<file path="config.mk">
export PLATFORM = asap7
export DESIGN_NAME = xadc_drp_arb_flat
export DESIGN_NICKNAME = d
export VERILOG_FILES = /design/src/rtl/xadc_drp_arb_pkg.sv /design/src/rtl/xadc_drp_arb_if.sv /design/src/rtl/xadc_drp_arb_rr_pick.sv /design/src/rtl/xadc_drp_arb.sv /design/src/flat_wrapper.sv
export SDC_FILE = /design/constraint.sdc
export NUM_CORES = 1
export LEC_CHECK = 0
export BUFFER_PORTS_ARGS = -buffer_cell BUFx2_ASAP7_75t_R
export CAP_MARGIN = 0
export CORE_UTILIZATION = 41
export CORNER = BC
export CTS_CLUSTER_DIAMETER = 40
export DETAILED_ROUTE_END_ITERATION = 12
export RECOVER_POWER = 25
export SLEW_MARGIN = 20
export SYNTH_ARGS = -nofsm -noshare
export SYNTH_HDL_FRONTEND = slang
export SYNTH_SLANG_ARGS = --single-unit
</file>
<file path="constraint.sdc">
# times in ps, capacitances in fF
create_clock -name clk -period 320 [get_ports clk]
set_input_delay 48 -clock clk [delete_from_list [all_inputs] [get_ports clk]]
set_output_delay 48 -clock clk [all_outputs]
set_load 3 [all_outputs]
</file>
<file path="src/rtl/xadc_drp_arb_pkg.sv">
// Shared XADC DRP definitions: bus widths, status register addresses and the
// arbiter state encoding, used by the arbiter and the ADC front-end.
package xadc_drp_pkg;

  localparam int DRP_AW = 7;
  localparam int DRP_DW = 16;

  localparam logic [DRP_AW-1:0] ADDR_TEMP = 7'h00;
  localparam logic [DRP_AW-1:0] ADDR_VCCINT = 7'h01;
  localparam logic [DRP_AW-1:0] ADDR_AUX6 = 7'h16;
  localparam logic [DRP_AW-1:0] ADDR_CFG0 = 7'h40;
  localparam logic [DRP_AW-1:0] ADDR_CFG1 = 7'h41;

  typedef enum logic [1:0] {
    ST_IDLE,
    ST_ISSUE,
    ST_WAIT,
    ST_DONE
  } drp_state_e;

endpackage

</file>
<file path="src/rtl/xadc_drp_arb_if.sv">
// Requester-side and XADC DRP-side signal bundle of the DRP arbiter.
// The slave modport is the arbiter view, master is the surrounding system.
interface xadc_drp_arb_if #(
  parameter int N_REQ = 4
);
  import xadc_drp_pkg::*;

  logic [N_REQ-1:0]        req;
  logic [N_REQ-1:0]        we;
  logic [N_REQ*DRP_AW-1:0] addr;
  logic [N_REQ*DRP_DW-1:0] wdata;
  logic [N_REQ-1:0]        pend;
  logic [N_REQ-1:0]        ack;
  logic [N_REQ-1:0]        err;
  logic [DRP_DW-1:0]       rdata;

  logic [DRP_AW-1:0]       daddr;
  logic                    den;
  logic                    dwe;
  logic [DRP_DW-1:0]       di;
  logic [DRP_DW-1:0]       do_drp;
  logic                    drdy;

  modport slave (
    input  req, we, addr, wdata, do_drp, drdy,
    output pend, ack, err, rdata, daddr, den, dwe, di
  );

  modport master (
    output req, we, addr, wdata, do_drp, drdy,
    input  pend, ack, err, rdata, daddr, den, dwe, di
  );

endinterface

</file>
<file path="src/rtl/xadc_drp_arb_rr_pick.sv">
// Combinational round-robin selector: first pending requester after 'last',
// wrapping modulo N_REQ.
module rr_pick #(
  parameter int N_REQ = 4,
  parameter int IW    = $clog2(N_REQ)
) (
  input  logic [N_REQ-1:0] pend,
  input  logic [IW-1:0]    last,
  output logic [IW-1:0]    winner,
  output logic             valid
);

  logic [IW-1:0] idx;

  always_comb begin
    winner = '0;
    valid  = 1'b0;
    idx    = '0;
    for (int k = 1; k <= N_REQ; k++) begin
      idx = IW'((int'(last) + k) % N_REQ);
      if (!valid && pend[idx]) begin
        valid  = 1'b1;
        winner = idx;
      end
    end
  end

endmodule

</file>
<file path="src/rtl/xadc_drp_arb.sv">
// Round-robin arbiter sharing one XADC DRP port among N_REQ requesters.
// Define XADC_DRP_ARB_TIMEOUT_EN to abort a WAIT without drdy after TIMEOUT cycles.
module xadc_drp_arb
  import xadc_drp_pkg::*;
#(
  parameter int N_REQ   = 4,
  parameter int TIMEOUT = 255
) (
  input logic           clk,
  input logic           rst,
  xadc_drp_arb_if.slave bus
);

  localparam int IW = $clog2(N_REQ);

  if (N_REQ < 2 || N_REQ > 8 || TIMEOUT < 1) begin : g_bad_params
    $error("xadc_drp_arb: N_REQ must be 2..8 and TIMEOUT at least 1");
  end

  drp_state_e        state;
  logic [IW-1:0]     winner;
  logic [IW-1:0]     last;
  logic [IW-1:0]     pick_idx;
  logic              pick_valid;
  logic [N_REQ-1:0]  pend;
  logic [N_REQ-1:0]  ack;
  logic [N_REQ-1:0]  err_now;
  logic [N_REQ-1:0]  cap;
  logic              den;
  logic              dwe;
  logic [DRP_AW-1:0] daddr;
  logic [DRP_DW-1:0] di;
  logic [DRP_DW-1:0] rdata;

  logic [N_REQ-1:0]  hold_we;
  logic [DRP_AW-1:0] hold_addr  [N_REQ];
  logic [DRP_DW-1:0] hold_wdata [N_REQ];

`ifdef XADC_DRP_ARB_TIMEOUT_EN
  localparam int CW = $clog2(TIMEOUT + 1);
  logic [N_REQ-1:0] err_q;
  logic [CW-1:0]    cnt;
  assign err_now = err_q;
`else
  assign err_now = '0;
`endif

  // A strobe is taken when idle, or when it lands on its own completion cycle.
  always_comb begin
    cap = '0;
    for (int i = 0; i < N_REQ; i++) begin
      cap[i] = bus.req[i] && (!pend[i] || ack[i] || err_now[i]);
    end
  end

  always_ff @(posedge clk) begin
    for (int i = 0; i < N_REQ; i++) begin
      if (cap[i]) begin
        hold_we[i]    <= bus.we[i];
        hold_addr[i]  <= bus.addr[DRP_AW*i +: DRP_AW];
        hold_wdata[i] <= bus.wdata[DRP_DW*i +: DRP_DW];
      end
    end
  end

  rr_pick #(
    .N_REQ (N_REQ),
    .IW    (IW)
  ) u_rr_pick (
    .pend   (pend),
    .last   (last),
    .winner (pick_idx),
    .valid  (pick_valid)
  );

  always_ff @(posedge clk) begin
    if (rst) begin
      state  <= ST_IDLE;
      winner <= '0;
      last   <= IW'(N_REQ - 1);
      pend   <= '0;
      ack    <= '0;
      den    <= 1'b0;
      dwe    <= 1'b0;
      daddr  <= '0;
      di     <= '0;
      rdata  <= '0;
`ifdef XADC_DRP_ARB_TIMEOUT_EN
      err_q  <= '0;
      cnt    <= '0;
`endif
    end else begin
      for (int i = 0; i < N_REQ; i++) begin
        if (cap[i]) begin
          pend[i] <= 1'b1;
        end else if (ack[i] || err_now[i]) begin
          pend[i] <= 1'b0;
        end
      end

      ack <= '0;
      den <= 1'b0;
      dwe <= 1'b0;
`ifdef XADC_DRP_ARB_TIMEOUT_EN
      err_q <= '0;
`endif

      case (state)
        ST_IDLE: begin
          if (pick_valid) begin
            winner <= pick_idx;
            den    <= 1'b1;
            dwe    <= hold_we[pick_idx];
            daddr  <= hold_addr[pick_idx];
            di     <= hold_wdata[pick_idx];
            state  <= ST_ISSUE;
          end
        end
        ST_ISSUE: begin
`ifdef XADC_DRP_ARB_TIMEOUT_EN
          cnt   <= '0;
`endif
          state <= ST_WAIT;
        end
        ST_WAIT: begin
          if (bus.drdy) begin
            if (!hold_we[winner]) begin
              rdata <= bus.do_drp;
            end
            last        <= winner;
            ack[winner] <= 1'b1;
            state       <= ST_DONE;
          end
`ifdef XADC_DRP_ARB_TIMEOUT_EN
          else if (cnt == CW'(TIMEOUT - 1)) begin
            last          <= winner;
            err_q[winner] <= 1'b1;
            state         <= ST_DONE;
          end else begin
            cnt <= cnt + 1'b1;
          end
`endif
        end
        ST_DONE: begin
          state <= ST_IDLE;
        end
        default: begin
          state <= ST_IDLE;
        end
      endcase
    end
  end

  assign bus.pend  = pend;
  assign bus.ack   = ack;
  assign bus.err   = err_now;
  assign bus.rdata = rdata;
  assign bus.daddr = daddr;
  assign bus.den   = den;
  assign bus.dwe   = dwe;
  assign bus.di    = di;

endmodule

</file>
<file path="src/flat_wrapper.sv">
// flat-port wrapper written by rule: the top's interface ports become plain ports
module xadc_drp_arb_flat import xadc_drp_pkg::*;
#(
  parameter int N_REQ   = 4,
  parameter int TIMEOUT = 255
)
  (clk, rst, bus_req, bus_we, bus_addr, bus_wdata, bus_do_drp, bus_drdy, bus_pend, bus_ack, bus_err, bus_rdata, bus_daddr, bus_den, bus_dwe, bus_di);
  xadc_drp_arb_if #(.N_REQ(N_REQ)) bus_i ();
  input logic clk;
  input logic rst;
  input wire logic [$bits(bus_i.req)-1:0] bus_req;
  input wire logic [$bits(bus_i.we)-1:0] bus_we;
  input wire logic [$bits(bus_i.addr)-1:0] bus_addr;
  input wire logic [$bits(bus_i.wdata)-1:0] bus_wdata;
  input wire logic [$bits(bus_i.do_drp)-1:0] bus_do_drp;
  input wire logic [$bits(bus_i.drdy)-1:0] bus_drdy;
  output wire logic [$bits(bus_i.pend)-1:0] bus_pend;
  output wire logic [$bits(bus_i.ack)-1:0] bus_ack;
  output wire logic [$bits(bus_i.err)-1:0] bus_err;
  output wire logic [$bits(bus_i.rdata)-1:0] bus_rdata;
  output wire logic [$bits(bus_i.daddr)-1:0] bus_daddr;
  output wire logic [$bits(bus_i.den)-1:0] bus_den;
  output wire logic [$bits(bus_i.dwe)-1:0] bus_dwe;
  output wire logic [$bits(bus_i.di)-1:0] bus_di;
  assign bus_i.req = bus_req;
  assign bus_i.we = bus_we;
  assign bus_i.addr = bus_addr;
  assign bus_i.wdata = bus_wdata;
  assign bus_i.do_drp = bus_do_drp;
  assign bus_i.drdy = bus_drdy;
  assign bus_pend = bus_i.pend;
  assign bus_ack = bus_i.ack;
  assign bus_err = bus_i.err;
  assign bus_rdata = bus_i.rdata;
  assign bus_daddr = bus_i.daddr;
  assign bus_den = bus_i.den;
  assign bus_dwe = bus_i.dwe;
  assign bus_di = bus_i.di;
  xadc_drp_arb #(.N_REQ(N_REQ), .TIMEOUT(TIMEOUT)) u_core (.clk(clk), .rst(rst), .bus(bus_i));
endmodule
</file>
==> flow_summary.toml, run 1 <==
[floorplan]
io_pins = 172
die_height_um = 17.1
fp-row-count = 55
design.core.area_sq_um = 224
die_area_sq_um = 293
die_width_um = 17.1
floorplan.initialDensity = 0.419

[route]
route.detailed.drc = 0
wire_per_inst_um = 1.95
via_per_inst = 6.47
drt_pre_antenna_iters = 3
via_count = 6886
postRouteAntennaNets = 0
first_iter_violations = 176
routed_wl_um = 2070

[timing]
maxSlewViolCount = 0
unrepaired_setup_endpoints_after_global_routing = "no"
worst_max_slew_margin_expressed_relative_to_the_limit = 0.370
max_clock_freq_ghz = 4.28
fin_tns_setup_ps = 0
setup_viol_count_final = 0
worst_slew_pin_tran_ps = 202
post-route-period-util = 0.730
finalHoldViolCount = 0
skew_ps = 5.31
post-route-min-period_ps = 234
whs_ps = 2.42

[grt]
groute.usage.overall = 0.0848
wire_length_of_the_first_global_routing_pass_um = 3220
grt_start_max_net_pins = 49
grt_remaining_overflow = 0
first_global_vias = 6460

[finish]
design_area_sq_um = 119
layout-drive-gt1-share = 0.408
final_cell_count_no_fill = 1065
final_net_count = 1061
syn2layout_area_growth_pct = 27.0
antenna_cell_count = 0

[logic_synthesis]
synthesis.yosys.warnings = 1
synthDominantAreaCellType = "DFFHQNx1"
syn_avg_cell_area_sq_um = 0.133
synth_cells = 704
synth_top_cells_by_area = "DFFHQNx1, AO21x1, NOR2x1, OA21x2, BUFx2"
netlist_area_sq_um = 93.7
yosysUniqueCellTypes = 27
synth_seq_area_share = 0.470
synth-seq-cells = 151
synth_largest_type_area_fraction = 0.470

[setup_path]
required_ps = 370
arrival_ps = 284
worst-setup-path-type = "reg -> reg"
worst_path_maximum_fanout = 21
critical_path.endpoint_type = "register"
start_kind = "register"

[clocking]
source_to_sink_clock_delay_at_the_later_pin_of_the_worst_skew_pair_ps = 64
clk_path_buf_depth = 2
cts_buffers = 17
tritoncts_num_sinks = 151
clk_root_buffer_cell = "BUFx4"
tritoncts = "built"
htreeDepth = 4
path_clk_slew_ps = 13

[hold_path]
path_class_of_the_lowest_slack_min_delay_path = "in -> reg"

[place]
dp_hpwl_um = 1540
port_buffers = 167
place.detailed.instances = 939
globalplace.congestion = 0.551
placement.cell_area_sq_um = 106

[power]
p_total_mw = 2.30
worst_ir_drop_vdd_uv = 5830
power.density_cell_area_nw_per_um2 = 19300
power.static_leakage_nw = 67.4

[job]
drv_cap = 0

[run_status]
outcome = "finished clean"
[flip-flops by register name, indices dropped and copies added, names as in the netlist, 4 cells and up]
register / cells
u_core.hold_wdata: 64
u_core.hold_we: 4
u_core.bus.rdata: 16
u_core.hold_addr: 28
u_core.bus.daddr: 7
u_core.bus.di: 16
u_core.bus.ack: 4
u_core.bus.pend: 4
[power by group]
part / switching [mW] / total, mW / internal (mW)
Clock: 0.325 / 0.753 / 0.428
Combinational: 0.287 / 0.591 / 0.303
Sequential: 0.0841 / 0.961 / 0.877
Total: 0.696 / 2.30 / 1.61
[layout by cell type, fill, tap and decap left out, drive strengths merged]
| cell | instances |
|---|---|
| BUF | 290 |
| AO21 | 156 |
| DFFHQN | 151 |
| NOR2 | 98 |
| INV | 68 |
| OA21 | 53 |
| AND3 | 36 |
| NAND2 | 26 |
| OA211 | 19 |
| AOI211 | 17 |
| AND2 | 12 |
| AOI221 | 9 |
| OR3 | 4 |
| TIELO | 4 |
| CKINVDC | 4 |
| AO22 | 2 |
| AO32 | 2 |
| AOI22 | 1 |
| NOR3 | 1 |
| XOR2 | 1 |
| OR4 | 1 |
[metal layers]
layer	vias up	track usage	wire length [um]
M1	2843	-	-
M2	3557	0.217	932
M3	386	0.142	862
M4	100	0.0269	174
M5	0	0.0353	103
M6	0	0	0
M7	-	0	0
[metrics by stage]
step	worst slack (ps)	util
after floorplan	120	-
after global placement	97.1	0.473
after detailed placement	90.7	0.473
after CTS	90.1	0.532
after global routing	76.2	0.532
final	86.4	0.532
[worst paths after layout]
| path | from | endpoint | slack, ps | depth (start not counted) |
|---|---|---|---|---|
| setup reg to reg | u_core.bus.pend[1]$_SDFFE_PP0P_ | u_core.bus.daddr[6]$_SDFFE_PP0P_ | 86 | 7 |
| setup / recovery | u_core.bus.pend[1]$_SDFFE_PP0P_ | u_core.bus.daddr[6]$_SDFFE_PP0P_ | 86 | 7 |
| hold reg to reg | u_core.bus.di[3]$_SDFFE_PP0P_ | u_core.bus.di[3]$_SDFFE_PP0P_ | 48 | 2 |
| hold / removal | bus_wdata[20] | u_core.hold_wdata[1][4]$_DFFE_PP_ | 2 | 2 |
[final cells by class]
| cell class | instances | area (sq um) |
|---|---|---|
| fill | 1216 | 105 |
| sequential | 151 | 44.0 |
| multi-input combinational | 438 | 42.7 |
| timing repair buffer | 269 | 19.7 |
| clock buffer | 21 | 4.51 |
| tap | 110 | 3.21 |
| inverter | 61 | 2.73 |
| clock inverter | 11 | 2.03 |
| tie | 4 | 0.175 |
[synth_stat cells]
master and number:
OA21x2 53, AO21x1 156, NOR2x2 2, AND2x4 1, AO32x1 2, BUFx12f 1
NOR2x1 96, BUFx3 6, NAND2x1 26, BUFx6f 1, BUFx2 45, DFFHQNx1 151
AND2x2 11, AND3x1 36, OA211x2 19, OR3x1 4, INVx1 59, INVx2 1
AO22x1 2, INVx4 1, TIELOx1 1, XOR2x2 1, AOI221x1 9, AOI211x1 17
AOI22x1 1, NOR3x1 1, OR4x1 1
[kinds of logic after synthesis]
family / Yosys count / share of synthesized area
compound gates: 259 / 0.285
other cells: 1 / 0.000467
simple gates: 178 / 0.169
xor+xnor: 1 / 0.00171
flops: 151 / 0.470
buf+inv: 114 / 0.0740
[critical path: stages, from the launching register on]
cell and delay [ps]:
DFFHQNx1 53, INVx2 13, AO32x1 23, BUFx3 24, NOR2x2 35, NOR2x2 33, OA21x2 23, AOI211x1 9
[timing repair]
action	CTS	global route
hold buffers	93	1
setup buffers	0	0
endpoints found under the hold margin	93	1
resized for setup	0	0
Power figures use the tool's default switching activity.
==> run 2: changes to the inputs <==
ABC_AREA = 1   (was default)
clock period = 230 ps   (was 320 ps; I/O delays follow)
==> run 2 against run 1 <==
Net effect:
- the flow now finishes with violations (negative setup slack)
- core utilization is 5.5 points higher
- global-route usage is 0.32 points higher
- sequential cell count stayed put
- cell count is 29% higher
- maximum frequency is 5.8% lower
- power is 82% higher
- area after synthesis is 11% higher
- non-clock buffer count is 180 higher
- via count is 16% higher
- register-to-register slack worse by 100 ps
- highest routed layer unchanged
==> flow_summary.toml, run 2 <==
[power]
power.density_cell_area_nw_per_um2 = 28700
worst_ir_drop_vdd_uv = 11000
power.static_leakage_nw = 91.2

[place]
dp_hpwl_um = 1660
placement.setup.worst_slack_ps = -21.1
place.detailed.instances = 1119
globalplace.congestion = 0.544
placement.cell_area_sq_um = 122
port_buffers = 167

[finish]
final_cell_mix = "BUFx2, NAND2x1, DFFHQNx1"
layout_commonest_cell = "BUFx2"
finalCoreUtilization = 0.588
largest_register_ff_count = 64
design_area_sq_um = 146
layout-drive-gt1-share = 0.525
final_net_count = 1362
syn2layout_area_growth_pct = 40.5
final_cell_count_no_fill = 1372
reg_top3 = "u_core.hold_wdata: 64 flops, u_core.hold_addr: 28 flops"
antenna_cell_count = 0
max_flop_register = "u_core.hold_wdata"

[logic_synthesis]
ys_top_cells_by_count = "NAND2x1, DFFHQNx1, INVx1"
synth_cells = 823
ys_async_sr_fraction = 0
netlist_area_sq_um = 104
synthAdderAreaFrac = 0
synth_comb_area_leader = "simple AND/OR/NAND/NOR gates"
synthesis.yosys.warnings = 1
synthSimpleGateAreaFrac = 0.251
synth_largest_type_area_fraction = 0.424
synth-seq-cells = 151
yosysMostFrequentCell = "NAND2x1"
syn_avg_cell_area_sq_um = 0.126
synth-compound-area-share = 0.229
synthDominantAreaCellType = "DFFHQNx1"
synth_top_cells_by_area = "DFFHQNx1, NAND2x1, OA21x2, OAI21x1, INVx1"
synth-main-ff-cell = "DFFHQNx1"
yosysUniqueCellTypes = 28
synth_seq_area_share = 0.424
xor_xnor_share_of_the_synthesized_area = 0.00309

[setup_path]
start_kind = "register"
critical_path.max_stage_delay_ps = 47
regToRegSetupSlack_ps = -18
arrival_ps = 307
timing.critical_path.cells = "BUFx6f -> XOR2x2 -> OAI21x1 -> NAND3x1 -> NOR2x1 -> OAI21x1 -> BUFx6f -> BUFx12f -> OR2x2 -> AND3x1 -> NOR2x2"
worst-setup-path-type = "reg -> reg"
required_ps = 289
setup.worst_path.start = "u_core.last[0]$_SDFFE_PP1P_"
worst_path_maximum_fanout = 8
crit-reg2reg-launch = "u_core.last[0]$_SDFFE_PP1P_"
slowest_stage = "DFFHQNx1"
critical_path.endpoint_type = "register"

[timing]
worst_max_slew_margin_expressed_relative_to_the_limit = 0.451
maxSlewViolCount = 0
post-route-min-period_ps = 248
setup_viol_count_final = 25
finalHoldViolCount = 0
max_clock_freq_ghz = 4.03
unrepaired_setup_endpoints_after_global_routing = "yes"
skew_ps = 7.07
worst_slack_setup_final_ps = -18.0
post-route-period-util = 1.08
fin_tns_setup_ps = -365
worst_slew_pin_tran_ps = 176

[grt]
groute.usage.overall = 0.0880
wire_length_of_the_first_global_routing_pass_um = 3670
grt_start_max_net_pins = 49
first_global_vias = 7801
grt_remaining_overflow = 0

[floorplan]
die_height_um = 17.9
floorplan.initialDensity = 0.418
io_pins = 172
die_area_sq_um = 321
design.core.area_sq_um = 249
fp-row-count = 58
die_width_um = 17.9

[clocking]
clk_path_buf_depth = 2
htreeDepth = 4
tritoncts = "built"
tritoncts_num_sinks = 151
clk_root_buffer_cell = "BUFx4"
cts_buffers = 17
source_to_sink_clock_delay_at_the_later_pin_of_the_worst_skew_pair_ps = 65
path_clk_slew_ps = 14

[route]
wl_m3_um = 1040
wl_m2_um = 1010
drt_pre_antenna_iters = 3
first_iter_violations = 144
routed_wl_um = 2290
m4WireLength_um = 158
wire_per_inst_um = 1.67
via_count = 7968
postRouteAntennaNets = 0
route.detailed.drc = 0
via_per_inst = 5.81
maxUsedRoutingLayer = "M5"

[job]
drv_cap = 0

[hold_path]
path_class_of_the_lowest_slack_min_delay_path = "in -> reg"
start_point_of_the_worst_hold_path = "bus_do_drp[10]"

[run_status]
outcome = "complete, but fails checks"
failing_checks = "negative setup slack"
==> run 2: cells by family (layout without fill, tap and decap cells) <==
family                    Yosys count  count (layout)
other                               1               4
xor gates and xnor gates            2               2
buffers and inverters             165             595
AOI/OAI and AO/OA                 224             224
and+or+nand+nor                   280             280
DFF                               151             151
==> run 2: per-stage QoR <==
| step | total power, mW | hold WS, ps |
|---|---|---|
| after floorplan | 2.63 | 40.1 |
| after global placement | 2.93 | 44.7 |
| after detailed placement | 2.94 | 44.6 |
| after CTS | 4.21 | 2.04 |
| after global routing | 4.33 | 0.358 |
| final | 4.20 | 3.57 |
==> run 2: cell type report <==
class	count	area, sq um
fillers	1342	103
multi-input cells	506	50.9
flip-flops and latches	151	44.0
repair buffers	449	35.6
clock buffers	22	5.19
inverters	114	5.12
well taps	116	3.38
clock inverters	10	1.74
tie cells	4	0.175
==> run 2: power breakdown <==
part / internal (mW) / switching [mW]
Combinational: 0.800 / 0.865
Clock: 0.684 / 0.457
Sequential: 1.27 / 0.118
Total: 2.76 / 1.44
==> run 2: what timing repair did <==
item | 4_1_cts | 5_1_grt
endpoints found under the hold margin | 117 | 0
gates resized for setup | 13 | 6
setup buffers | 7 | 0
cloned | 2 | 0
pin swaps | 4 | 4
hold buffers | 213 | 0
endpoints found under the setup margin | 24 | 26
==> run 2: worst max-delay path, delay by kind of cell (launching register included) <==
kind / cells / cell delay [ps]
flops: 1 / 47
simple gates: 5 / 69
buf+inv: 3 / 61
xor+xnor: 1 / 30
compound gates: 2 / 30
==> run 2: routing by layer <==
metal	up-vias	global-route usage
M7	-	0
M3	317	0.167
M4	96	0.0262
M5	0	0.0262
M2	4133	0.212
M1	3422	-
M6	0	0
==> run 2: final timing paths <==
path         cells past startpoint                                end
max                             11      u_core.bus.di[0]$_SDFFE_PP0P_
min                              3  u_core.bus.rdata[10]$_SDFFE_PP0P_
max reg2reg                     11      u_core.bus.di[0]$_SDFFE_PP0P_
min reg2reg                      2  u_core.hold_wdata[2][2]$_DFFE_PP_
